`src/rtl/axi_rd_pkg.sv`:
```
// Shared constants and helpers for the AXI4 read-channel slave controller.
package axi_rd_pkg;

  localparam logic [1:0] BURST_FIXED = 2'b00;
  localparam logic [1:0] BURST_INCR  = 2'b01;
  localparam logic [1:0] BURST_WRAP  = 2'b10;
  localparam logic [1:0] BURST_RSVD  = 2'b11;

  localparam logic [1:0] RESP_OKAY   = 2'b00;
  localparam logic [1:0] RESP_SLVERR = 2'b10;

  localparam logic [2:0] ST_IDLE   = 3'b001;
  localparam logic [2:0] ST_STREAM = 3'b010;
  localparam logic [2:0] ST_ERR    = 3'b100;

  typedef enum logic [2:0] {
    IDLE   = ST_IDLE,
    STREAM = ST_STREAM,
    ERR    = ST_ERR
  } state_e;

  // A burst is rejected when its type is reserved or its beat is wider than the bus.
  function automatic logic burst_illegal(input logic [1:0] burst,
                                         input logic [2:0] size,
                                         input logic [2:0] max_size);
    return (burst == BURST_RSVD) || (size > max_size);
  endfunction

endpackage

```
`src/rtl/ar_queue.sv`:
```
// Small show-ahead FIFO holding accepted read requests until the engine starts them.
module ar_queue #(
  parameter int DEPTH = 2,
  parameter int WIDTH = 17
) (
  input  logic             clk,
  input  logic             reset,
  input  logic             push,
  input  logic [WIDTH-1:0] push_data,
  input  logic             pop,
  output logic             full,
  output logic             empty,
  output logic [WIDTH-1:0] head
);

  localparam int PTR_W = $clog2(DEPTH);

  // Pointers carry one extra wrap bit so full and empty are distinguishable.
  logic [PTR_W:0]   wr_ptr_reg;
  logic [PTR_W:0]   rd_ptr_reg;
  logic [WIDTH-1:0] mem [DEPTH];

  assign empty = (wr_ptr_reg == rd_ptr_reg);
  assign full  = (wr_ptr_reg[PTR_W] != rd_ptr_reg[PTR_W]) &&
                 (wr_ptr_reg[PTR_W-1:0] == rd_ptr_reg[PTR_W-1:0]);
  assign head  = mem[rd_ptr_reg[PTR_W-1:0]];

  // Storage write; contents need no reset because the pointers qualify them.
  always_ff @(posedge clk) begin
    if (push && !full) begin
      mem[wr_ptr_reg[PTR_W-1:0]] <= push_data;
    end
  end

  // Pointer update; push and pop may coincide.
  always_ff @(posedge clk or posedge reset) begin
    if (reset) begin
      wr_ptr_reg <= '0;
      rd_ptr_reg <= '0;
    end else begin
      if (push && !full) wr_ptr_reg <= wr_ptr_reg + 1'b1;
      if (pop && !empty) rd_ptr_reg <= rd_ptr_reg + 1'b1;
    end
  end

endmodule

```
`src/rtl/axi_rd_ctrl.sv`:
```
// AXI4 read-channel slave: queues AR requests and streams R beats from the data FIFO.
module axi_rd_ctrl
  import axi_rd_pkg::*;
#(
  parameter int ID_W     = 4,
  parameter int ADDR_W   = 32,
  parameter int DATA_W   = 32,
  parameter int AR_DEPTH = 2
) (
  input  logic              clk,
  input  logic              reset,
  input  logic [ID_W-1:0]   axs_s0_arid,
  input  logic [ADDR_W-1:0] axs_s0_araddr,
  input  logic [7:0]        axs_s0_arlen,
  input  logic [2:0]        axs_s0_arsize,
  input  logic [1:0]        axs_s0_arburst,
  input  logic              axs_s0_arvalid,
  output logic              axs_s0_arready,
  output logic [ID_W-1:0]   axs_s0_rid,
  output logic [DATA_W-1:0] axs_s0_rdata,
  output logic [1:0]        axs_s0_rresp,
  output logic              axs_s0_rlast,
  output logic              axs_s0_rvalid,
  input  logic              axs_s0_rready,
  input  logic              out_fifo_empty,
  input  logic [DATA_W-1:0] out_fifo_data,
  output logic              out_fifo_pop,
  output logic              busy,
  output logic [15:0]       slverr_count
);

  localparam int         Q_W      = ID_W + 13;
  localparam logic [2:0] MAX_SIZE = 3'($clog2(DATA_W / 8));

  logic             q_push;
  logic             q_pop;
  logic             q_full;
  logic             q_empty;
  logic [Q_W-1:0]   q_head;
  logic [ID_W-1:0]  head_id;
  logic [7:0]       head_len;
  logic [2:0]       head_size;
  logic [1:0]       head_burst;

  state_e           state_reg, state_next;
  logic [7:0]       beats_left_reg, beats_left_next;
  logic [ID_W-1:0]  cur_id_reg, cur_id_next;
  logic             err_entry;
  logic             issue;
  logic             slot_free;

  logic             rvalid_reg;
  logic             rlast_reg;
  logic [ID_W-1:0]  rid_reg;
  logic [DATA_W-1:0] rdata_reg;
  logic [1:0]       rresp_reg;
  logic [15:0]      slverr_count_reg;

  // The address is accepted on the bus but never selects data.
  logic unused_araddr;
  assign unused_araddr = ^axs_s0_araddr;

  assign axs_s0_arready = !reset && !q_full;
  assign q_push         = axs_s0_arvalid && axs_s0_arready;
  assign slot_free      = !rvalid_reg || axs_s0_rready;
  assign {head_id, head_len, head_size, head_burst} = q_head;

  ar_queue #(
    .DEPTH (AR_DEPTH),
    .WIDTH (Q_W)
  ) u_ar_queue (
    .clk       (clk),
    .reset     (reset),
    .push      (q_push),
    .push_data ({axs_s0_arid, axs_s0_arlen, axs_s0_arsize, axs_s0_arburst}),
    .pop       (q_pop),
    .full      (q_full),
    .empty     (q_empty),
    .head      (q_head)
  );

  // Engine next-state: start a queued burst, or issue one beat per free output slot.
  always_comb begin
    state_next      = state_reg;
    beats_left_next = beats_left_reg;
    cur_id_next     = cur_id_reg;
    q_pop           = 1'b0;
    err_entry       = 1'b0;
    issue           = 1'b0;
    out_fifo_pop    = 1'b0;
    case (state_reg)
      IDLE: begin
        if (!q_empty) begin
          q_pop           = 1'b1;
          cur_id_next     = head_id;
          beats_left_next = head_len;
          err_entry       = burst_illegal(head_burst, head_size, MAX_SIZE);
          state_next      = err_entry ? ERR : STREAM;
        end
      end
      STREAM: begin
        issue        = !out_fifo_empty && slot_free;
        out_fifo_pop = issue;
      end
      ERR: begin
        issue = slot_free;
      end
      default: state_next = IDLE;
    endcase
    if (issue) begin
      beats_left_next = beats_left_reg - 8'd1;
      if (beats_left_reg == 8'd0) state_next = IDLE;
    end
  end

  // Engine state, burst bookkeeping and error counter.
  always_ff @(posedge clk or posedge reset) begin
    if (reset) begin
      state_reg        <= IDLE;
      beats_left_reg   <= 8'd0;
      cur_id_reg       <= '0;
      slverr_count_reg <= 16'd0;
    end else begin
      state_reg      <= state_next;
      beats_left_reg <= beats_left_next;
      cur_id_reg     <= cur_id_next;
      if (err_entry && (slverr_count_reg != 16'hFFFF)) begin
        slverr_count_reg <= slverr_count_reg + 16'd1;
      end
    end
  end

  // R output register: loads on issue, otherwise holds until the beat is accepted.
  always_ff @(posedge clk or posedge reset) begin
    if (reset) begin
      rvalid_reg <= 1'b0;
      rlast_reg  <= 1'b0;
      rid_reg    <= '0;
      rdata_reg  <= '0;
      rresp_reg  <= RESP_OKAY;
    end else if (issue) begin
      rvalid_reg <= 1'b1;
      rlast_reg  <= (beats_left_reg == 8'd0);
      rid_reg    <= cur_id_reg;
      if (state_reg == ERR) begin
        rdata_reg <= '0;
        rresp_reg <= RESP_SLVERR;
      end else begin
        rdata_reg <= out_fifo_data;
        rresp_reg <= RESP_OKAY;
      end
    end else if (axs_s0_rready) begin
      rvalid_reg <= 1'b0;
    end
  end

  assign axs_s0_rvalid = rvalid_reg;
  assign axs_s0_rlast  = rlast_reg;
  assign axs_s0_rid    = rid_reg;
  assign axs_s0_rdata  = rdata_reg;
  assign axs_s0_rresp  = rresp_reg;
  assign slverr_count  = slverr_count_reg;
  assign busy          = !q_empty || (state_reg != IDLE) || rvalid_reg;

endmodule
```
`config.mk`:
```
export PLATFORM = asap7
export DESIGN_NAME = axi_rd_ctrl
export DESIGN_NICKNAME = d
export VERILOG_FILES = /design/src/rtl/axi_rd_pkg.sv /design/src/rtl/ar_queue.sv /design/src/rtl/axi_rd_ctrl.sv
export SDC_FILE = /design/constraint.sdc
export NUM_CORES = 1
export LEC_CHECK = 0
export BUFFER_PORTS_ARGS = -buffer_cell BUFx4_ASAP7_75t_R
export CORE_MARGIN = 0.5
export CORE_UTILIZATION = 53
export CORNER = WC
export CTS_CLUSTER_SIZE = 40
export DETAILED_ROUTE_END_ITERATION = 8
export PLACE_DENSITY_LB_ADDON = 0.2
export SLEW_MARGIN = 40
export SYNTH_ARGS = -nofsm -noshare
export SYNTH_HDL_FRONTEND = slang
export SYNTH_HIERARCHICAL = 1
export SYNTH_MINIMUM_KEEP_SIZE = 0
export SYNTH_SLANG_ARGS = --single-unit
```
`constraint.sdc`:
```
# times in ps, capacitances in fF
create_clock -name clk -period 720 [get_ports clk]
set_input_delay 72 -clock clk [delete_from_list [all_inputs] [get_ports clk]]
set_output_delay 72 -clock clk [all_outputs]
set_load 5 [all_outputs]
```
==> reports/qor.yml, run 1 <==
endpoint: "u_ar_queue/mem[0][4]$_DFFE_PP_"
drv_cap: 0
gp_congestion: 0.542
hpwl_mm: 1.01
drc: 0
max-slew-margin-rel_pct: 44.6
htreeDepth: 3
stdcell_count: 771
use_m3_pct: 20.7
final_nets: 764
final_max_slew_viol_count: 0
critical_path_arrival_ps: 722
placedCellCount: 752
fin_tns_setup_ps: 0
start_kind: "flop"
fillers: 777
rsz0062_at_grt: "no"
grt_overflow_total: 0
wirelength_mm: 1.41
swShare_pct: 39.7
cts_tree: "done"
clockBufferDepth: 2
power_frac_comb_pct: 52.9
drive_above_1_share_pct: 32.1
drtIter0Drc: 178
crit-reg2reg-launch: "u_ar_queue/wr_ptr_reg[0]$_DFFE_PP0P_"
leakage_uw: 0.986
diodes: 0
cts-root-buf: "BUFx4"
ant_nets: 0
hold_violations: 0
endpoint_kind: "flop"
power_density_nw_per_um2: 7480
grtUsageTotal_pct: 10.2
largest_reg_flops: 34
synthDistinctLibCells: 40
ir_drop_v: 0.00253
worst_pin_slew_ps: 177
wl_per_cell_um: 1.82
syn_to_final_growth_pct: 17.9
clk_pin_slew_ps: 42
grt_pass1_vias: 4926
cts_made_buffers: 9
critPathMaxFanout: 20
use_m4_pct: 2.62
syn-mean-instance-area_um2: 0.144
fin_crit_sh_pct: 87.5
finalSetupViolCount: 0
via_per_inst: 6.84
fp.dieArea_um2: 172
io_pins: 145
r2r_slack_ps: 90
internal_power_uw: 413
whs_ps: 14.0
crit_start: "u_ar_queue/wr_ptr_reg[0]$_DFFE_PP0P_"
ys_warn_count: 33
ys_ff_latch: 108
clock_latency_ps: 97
vias: 5277
dieWidth_um: 13.1
status: "complete, no violations"
grt_max_degree: 48
dr.pass1.iters: 4
top_usage_layer: "M2"
coreArea_um2: 143
port_buffers: 111
synthCells: 540
worstSetupPathType: "flop to flop"
initial_utilization_pct: 54.4
cts.sinks: 108
die_y_um: 13.1
hold_path.class: "primary input to flop"
p_switching_uw: 273
clkPwrFrac_pct: 10.4
r2r-end: "u_ar_queue/mem[0][4]$_DFFE_PP_"
finalCriticalPeriod_ps: 630
fin_util_pct: 64.2
skew_ps: 6.27
required_ps: 812
timing.fmax_mhz: 1590
grt_util_m2_pct: 22.6
ys_seq_area_share_pct: 48.8
seqPwrFrac_pct: 36.6
grt_pass1_wl_mm: 2.30
rows: 44
reg2reg_depth: 8
synth.cell_area_um2: 77.8
==> routing by layer <==
metal / share of wire, % / wire length, um
M7: 0 / 0
M6: 0 / 0
M4: 8.3 / 117
M3: 51 / 712
M2: 37 / 520
M5: 4.0 / 56
==> worst max-delay path, stage by stage, from the launching register on <==
cell and delay (ps):
DFFASRHQNx1 143, XNOR2x2 78, AND2x2 33, NOR2x1 19, AND2x2 78, AND2x4 79
OA21x2 99, BUFx3 67, OAI22x1 23
==> power groups by stage <==
stage	sequential [uW]	combinational, uW	clock [uW]
2_1_floorplan	251	324	0
3_3_place_gp	255	353	0
3_5_place_dp	256	359	0
4_1_cts	252	360	72.9
5_1_grt	255	381	76.9
6_report	251	364	71.6
==> logic make-up after synthesis <==
| logic type | synth area share [%] |
|---|---|
| other cells | 0.169 |
| buf+inv | 12.7 |
| simple gates | 14.5 |
| flops | 48.8 |
| compound gates | 21.2 |
| xor+xnor | 2.68 |
==> cell usage after synthesis (all sizes together) <==
cell type | instances | area (um2)
AND5 | 1 | 0.117
NOR2 | 3 | 0.262
INV | 93 | 4.07
OR4 | 10 | 1.06
TIELO | 1 | 0.0437
XNOR2 | 12 | 1.92
OR3 | 16 | 1.40
AOI21 | 2 | 0.233
OAI22 | 17 | 2.48
DFFHQN | 34 | 9.91
AOI211 | 4 | 0.700
NOR3 | 2 | 0.321
AO22 | 17 | 2.38
XOR2 | 1 | 0.160
AO32 | 32 | 3.73
OR2 | 2 | 0.175
OAI21 | 6 | 0.700
TIEHI | 2 | 0.0875
AND3 | 26 | 2.27
OA21 | 27 | 2.76
AO221 | 4 | 0.583
AO222 | 1 | 0.175
OA211 | 7 | 0.816
OR5 | 2 | 0.248
AO21 | 10 | 0.875
AOI221 | 1 | 0.204
DFFASRHQN | 74 | 28.1
OA221 | 1 | 0.233
OA22 | 1 | 0.146
AND2 | 12 | 1.17
NAND2 | 49 | 4.29
BUF | 68 | 5.80
AO211 | 2 | 0.467
==> metrics by stage <==
| stage | instance area, um2 | power [uW] | setup WS (ps) |
|---|---|---|---|
| 2_1_floorplan | 81.0 | 575 | 97.4 |
| 3_3_place_gp | 89.6 | 608 | 108 |
| 3_5_place_dp | 89.8 | 616 | 97.8 |
| 4_1_cts | 91.5 | 685 | 88.1 |
| 5_1_grt | 91.8 | 713 | 65.2 |
| 6_report | 91.8 | 687 | 90.3 |
==> timing repair <==
action / in CTS / in global routing
endpoints found under the hold margin: 4 / 0
setup buffers: 0 / 0
hold buffers: 1 / 0
gates resized for setup: 0 / 0
==> how the worst min path moves through the flow <==
stage / cells past startpoint / from / to
after global placement: 1 / u_ar_queue/mem[0][2]$_DFFE_PP_ / u_ar_queue/mem[0][2]$_DFFE_PP_
after floorplan: 1 / reset / u_ar_queue/rd_ptr_reg[0]$_DFFE_PP0P_
after global routing: 2 / out_fifo_data[30] / axs_s0_rdata[30]$_DFFE_PP0P_
after detailed placement: 1 / u_ar_queue/mem[0][2]$_DFFE_PP_ / u_ar_queue/mem[0][2]$_DFFE_PP_
final: 2 / out_fifo_data[7] / axs_s0_rdata[7]$_DFFE_PP0P_
after CTS: 2 / out_fifo_data[7] / axs_s0_rdata[7]$_DFFE_PP0P_
==> layout make-up <==
type | instances | area, um2 | share of cell area [%]
sequential | 108 | 38.0 | 41.4
multi-input combinational | 268 | 29.9 | 32.5
timing repair buffer | 123 | 12.4 | 13.5
inverter | 93 | 4.13 | 4.49
tie | 75 | 3.28 | 3.57
tap | 88 | 2.57 | 2.79
clock buffer | 14 | 1.55 | 1.68
clock inverter | 2 | 0.0875 | 0.0953
==> layout by cell type, fill, tap and decap left out, drive strengths merged, types with 17 or more instances in the layout <==
cell	synthesis	layout
OA21	27	27
DFFHQN	34	34
TIEHI	2	74
OAI22	17	17
INV	93	95
AO32	32	32
DFFASRHQN	74	74
AO22	17	17
BUF	68	137
NAND2	49	49
AND3	26	26
No activity file was read; power rests on OpenSTA's default activity.
==> inputs of run 2 (changes only) <==
--- a/config.mk
+++ b/config.mk
@@ -5,9 +5,13 @@
 export SDC_FILE = /design/constraint.sdc
 export NUM_CORES = 1
 export LEC_CHECK = 0
+export ABC_CLOCK_PERIOD_IN_PS = 720
 export BUFFER_PORTS_ARGS = -buffer_cell BUFx4_ASAP7_75t_R
+export CELL_PAD_IN_SITES_DETAIL_PLACEMENT = 0
+export CELL_PAD_IN_SITES_GLOBAL_PLACEMENT = 1
+export CORE_ASPECT_RATIO = 0.9
 export CORE_MARGIN = 0.5
-export CORE_UTILIZATION = 53
+export CORE_UTILIZATION = 43
 export CORNER = WC
 export CTS_CLUSTER_SIZE = 40
 export DETAILED_ROUTE_END_ITERATION = 8
==> run 2 against run 1 <==
Net effect: hold slack got worse by 3.9 ps; sequential power barely moved; die area rose by 21%; clock power rose by 44%; flip-flop and latch count did not move; clock skew rose by 1.8 ps; wire length rose by 2.3%; critical path depth did not move; design area rose by 2.4%.
==> reports/qor.yml, run 2 (synthesis results as in run 1) <==
drtIter0Drc: 161
crit_start: "u_ar_queue/rd_ptr_reg[0]$_DFFE_PP0P_"
hold_path.class: "primary input to flop"
ir_drop_v: 0.00284
wl_per_cell_um: 1.84
htreeDepth: 3
fin_tns_setup_ps: 0
status: "complete, no violations"
crit_cells: 8
p_switching_uw: 279
start_kind: "flop"
dr.pass1.iters: 4
final_nets: 770
cts-root-buf: "BUFx4"
hold_start: "out_fifo_data[4]"
leakage_uw: 1.03
layout_common_cells: "120 x BUFx4, 91 x INVx1, 74 x DFFASRHQNx1, 74 x TIEHIx1, 49 x NAND2x1"
endpoint: "slverr_count[6]$_DFFE_PP0P_"
grt_overflow_total: 0
cp_top_family: "simple AND/OR/NAND/NOR gates"
finalSetupViolCount: 0
critical-path-max-stage-delay_ps: 112
hold_buffers: 1
clk_pin_slew_ps: 49
vias: 5181
clockBufferDepth: 2
power_frac_comb_pct: 50.8
wirelength_mm: 1.44
ant_nets: 0
whs_ps: 10.1
via_per_inst: 6.62
critPathMaxFanout: 20
path_buf_inv: 1
r2r_slack_ps: 90
drive_above_1_share_pct: 32.9
endpoint_kind: "flop"
required_ps: 790
internal_power_uw: 438
rsz0062_at_grt: "no"
cts_tree: "done"
grt_pass1_wl_mm: 2.33
coreArea_um2: 179
crit-reg2reg-launch: "u_ar_queue/rd_ptr_reg[0]$_DFFE_PP0P_"
final_max_slew_viol_count: 0
hpwl_mm: 1.05
diodes: 0
crit_chain: "BUFx2, NAND2x1, OA21x2, AOI221x1, OR5x2, AO211x2, OR4x2, XNOR2x2"
final_common_cell: "BUFx4"
finalCriticalPeriod_ps: 630
timing.fmax_mhz: 1590
fin_crit_sh_pct: 87.5
ctsResizeCount: 0
drc: 0
port_buffers: 111
grt_pass1_vias: 4935
dieWidth_um: 15.2
rows: 47
swShare_pct: 38.9
postCtsSetupBuffers: 0
clock_latency_ps: 99
drv_cap: 0
largest_reg_flops: 34
hold_violations: 0
max-slew-margin-rel_pct: 47.9
skew_ps: 8.06
initial_utilization_pct: 43.5
clkPwrFrac_pct: 14.3
worst_pin_slew_ps: 167
worstSetupPathType: "flop to flop"
syn_to_final_growth_pct: 20.8
fp.dieArea_um2: 209
grt_max_degree: 28
grtUsageTotal_pct: 8.58
cts_made_buffers: 9
critical_path_arrival_ps: 700
io_pins: 145
slowest_stage: "DFFASRHQNx1"
power_density_nw_per_um2: 7640
reg2reg_depth: 8
gp_congestion: 0.528
cts.sinks: 108
seqPwrFrac_pct: 34.9
die_y_um: 13.8
r2r-end: "slverr_count[6]$_DFFE_PP0P_"
run 2: cell count changes in the layout (fill, tap and decap cells not counted), sizes merged:
cell,delta
BUF,+5
CKINVDC,+1
run 2: power groups by stage:
stage / sequential, uW / clock, uW / combinational [uW]
6_report: 251 / 103 / 364
3_5_place_dp: 256 / 0 / 365
2_1_floorplan: 251 / 0 / 324
4_1_cts: 251 / 104 / 366
5_1_grt: 254 / 108 / 383
3_3_place_gp: 255 / 0 / 359
run 2: how the worst min path moves through the flow:
stage,cells after the start,slack (ps),endpoint
3_3_place_gp,1,79,u_ar_queue/mem[0][1]$_DFFE_PP_
6_report,2,10,axs_s0_rdata[4]$_DFFE_PP0P_
2_1_floorplan,1,57,u_ar_queue/rd_ptr_reg[0]$_DFFE_PP0P_
4_1_cts,2,6,axs_s0_rdata[4]$_DFFE_PP0P_
5_1_grt,2,1,axs_s0_rdata[8]$_DFFE_PP0P_
3_5_place_dp,1,79,u_ar_queue/mem[0][1]$_DFFE_PP_
run 2: layer usage:
metal	GRT usage (%)	vias up	routed length (um)
M1	-	2004	-
M2	21.1	2856	598
M3	16.2	261	677
M4	2.15	60	117
M5	2.88	0	46
M6	0	0	0
M7	0	-	0
run 2: layout make-up:
cell class	count	area, um2
clock buffers	13	2.32
clock inverters	3	0.525
fillers	939	84.8
inverters	93	4.11
multi-input cells	268	29.9
flip-flops and latches	108	38.0
well taps	94	2.74
tie cells	75	3.28
repair buffers	129	13.2
run 2: per-stage QoR:
| step | setup WS, ps | util, % | instance area, um2 | power [uW] | instances |
|---|---|---|---|---|---|
| 4_1_cts | 90.4 | 52.3 | 93.6 | 721 | 779 |
| 2_1_floorplan | 97.4 | - | 81.0 | 575 | 612 |
| 6_report | 89.9 | 52.6 | 94.0 | 718 | 783 |
| 5_1_grt | 74.7 | 52.6 | 94.0 | 745 | 783 |
| 3_3_place_gp | 104 | 50.3 | 90.0 | 614 | 758 |
| 3_5_place_dp | 100 | 50.7 | 90.6 | 621 | 762 |
==> inputs of run 3 (changes only) <==
--- a/config.mk
+++ b/config.mk
@@ -19,6 +19,4 @@
 export SLEW_MARGIN = 40
 export SYNTH_ARGS = -nofsm -noshare
 export SYNTH_HDL_FRONTEND = slang
-export SYNTH_HIERARCHICAL = 1
-export SYNTH_MINIMUM_KEEP_SIZE = 0
 export SYNTH_SLANG_ARGS = --single-unit
==> run 3 against run 2 <==
Net effect: global-route usage fell by 0.46 points; critical path depth fell by 2; non-clock buffer count fell by 4; count of clock-buffer cells in the layout did not move; power fell by 7.9%; via count down 5.5%; first-iteration DRC count grew 45%; critical path type is now flop to primary output; critical endpoint is now out_fifo_pop.
==> reports/qor.yml, run 3 <==
status: "complete, no violations"
yosysTopAreaCell: "DFFASRHQNx1"
ctsResizeCount: 0
synthTopCellsByArea: "DFFASRHQNx1 38%, DFFHQNx1 14%, AO21x1 6.1%, AO32x1 5.4%, BUFx2 5.2%"
vias: 4897
drive_above_1_share_pct: 29.3
drv_cap: 0
endpoint_kind: "primary output"
hold_buffers: 1
die_y_um: 13.4
synthXorXnorAreaFrac_pct: 4.03
netlist.area_leader.share_pct: 38.2
clk_pin_slew_ps: 45
grt_pass1_vias: 4635
fin_util_pct: 53.1
final_nets: 743
dr.pass1.iters: 3
critical_path_arrival_ps: 465
coreArea_um2: 167
path_buf_inv: 4
cts-root-buf: "BUFx4"
synth_most_common_cell: "INVx1"
fillers: 878
ys_ff_latch: 108
synth.cell_area_um2: 73.4
largest_reg_flops: 34
fp.dieArea_um2: 198
synthCells: 510
synth_ff_type: "DFFASRHQNx1"
synth_compound_area_share_pct: 18.1
fin_crit_sh_pct: 74.6
crit_chain: "INVx1, AND3x1, BUFx2, BUFx6f, AND2x2, BUFx4"
port_buffers: 111
critical-path-max-stage-delay_ps: 105
worst_pin_slew_ps: 160
drc: 0
syn_to_final_growth_pct: 20.7
required_ps: 648
fin_tns_setup_ps: 0
cts_tree: "done"
r2r_slack_ps: 193
initial_utilization_pct: 44.0
slowest_stage: "DFFASRHQNx1"
final_max_slew_viol_count: 0
max-slew-margin-rel_pct: 49.9
synthTopCellsByCount: "83 x INVx1, 74 x DFFASRHQNx1, 52 x BUFx2, 51 x AO21x1, 41 x NOR2x1"
timing.fmax_mhz: 1860
htreeDepth: 3
hold_path.class: "primary input to flop"
finalSetupViolCount: 0
skew_ps: 7.45
grtUsageTotal_pct: 8.12
synthDistinctLibCells: 36
critPathMaxFanout: 19
ir_drop_v: 0.00171
leakage_uw: 0.957
syn-mean-instance-area_um2: 0.144
drtIter0Drc: 234
yosys.area_share.simple_pct: 14.4
synth-async-reset-ratio_pct: 68.5
cts_made_buffers: 9
io_pins: 145
wirelength_mm: 1.28
start_kind: "flop"
wl_per_cell_um: 1.70
final_common_cell: "BUFx4"
cp_top_family: "buffers and inverters"
ys_seq_area_share_pct: 51.7
clock_latency_ps: 96
grt_max_degree: 55
ys_warn_count: 1
gp_congestion: 0.558
power_density_nw_per_um2: 7470
clockBufferDepth: 2
hpwl_um: 893
diodes: 0
ant_nets: 0
finalCriticalPeriod_ps: 537
dieWidth_um: 14.8
worstSetupPathType: "flop to primary output"
synth_comb_area_leader: "compound AO/OA/AOI/OAI gates"
hold_violations: 0
stdcell_count: 752
grt_pass1_wl_mm: 2.08
layout_common_cells: "120 x BUFx4, 81 x INVx1, 74 x DFFASRHQNx1, 74 x TIEHIx1, 51 x AO21x1"
rows: 45
postCtsSetupBuffers: 0
cts.sinks: 108
rsz0062_at_grt: "no"
synthAdderAreaFrac_pct: 0
grt_overflow_total: 0
placedCellCount: 729
via_per_inst: 6.51
-- run 3: layout make-up --
| type | instances | area [um2] | share of cell area, % |
|---|---|---|---|
| repair buffers | 125 | 12.8 | 14.4 |
| clock inverters | 3 | 0.219 | 0.247 |
| clock buffers | 13 | 1.25 | 1.42 |
| flip-flops and latches | 108 | 38.0 | 42.9 |
| multi-input cells | 255 | 26.8 | 30.2 |
| inverters | 83 | 3.67 | 4.15 |
| tie cells | 75 | 3.28 | 3.70 |
| well taps | 90 | 2.62 | 2.96 |
-- run 3: where the power goes --
part	internal (uW)	switching [uW]	leakage [uW]
registers	220	37.3	0.259
clock network	24.2	42.0	0.0227
logic	162	174	0.675
total	407	254	0.957
-- run 3: path summary, 6_finish.rpt --
path | startpoint | cells past startpoint | endpoint
setup / recovery | state_reg[1]$_DFF_PP0_ | 6 | out_fifo_pop
hold / removal | out_fifo_data[8] | 2 | axs_s0_rdata[8]$_DFFE_PP0P_
setup reg to reg | u_ar_queue.rd_ptr_reg[0]$_DFFE_PP0P_ | 7 | u_ar_queue.mem[1][7]$_DFFE_PP_
hold reg to reg | slverr_count[10]$_DFFE_PP0P_ | 1 | slverr_count[10]$_DFFE_PP0P_
max in group asynchronous | reset | 4 | state_reg[0]$_DFF_PP1_
min in group asynchronous | reset | 3 | slverr_count[6]$_DFFE_PP0P_
-- run 3: cell families after synthesis --
family | count (synthesis)
xor gates and xnor gates | 18
and+or+nand+nor | 115
DFF | 108
buffers and inverters | 145
AOI/OAI and AO/OA | 122
other | 2
-- run 3: metal layers --
metal | vias up | share of wire (%) | routed length [um] | global-route usage (%)
M1 | 1881 | - | - | -
M2 | 2659 | 39 | 498 | 19.3
M3 | 280 | 47 | 601 | 15.5
M4 | 77 | 9.6 | 123 | 2.08
M5 | 0 | 4.3 | 55 | 3.08
M6 | 0 | 0 | 0 | 0
M7 | - | 0 | 0 | 0
-- run 3: metrics by stage --
stage / cell area (um2) / setup slack [ps] / hold WS [ps] / total power, uW
floorplan: 76.6 / 167 / 80.7 / 547
global placement: 86.2 / 189 / 90.2 / 592
detailed placement: 86.3 / 183 / 91.0 / 595
CTS: 87.8 / 134 / 9.72 / 659
global route: 88.6 / 166 / 3.99 / 689
finish: 88.6 / 183 / 13.5 / 662
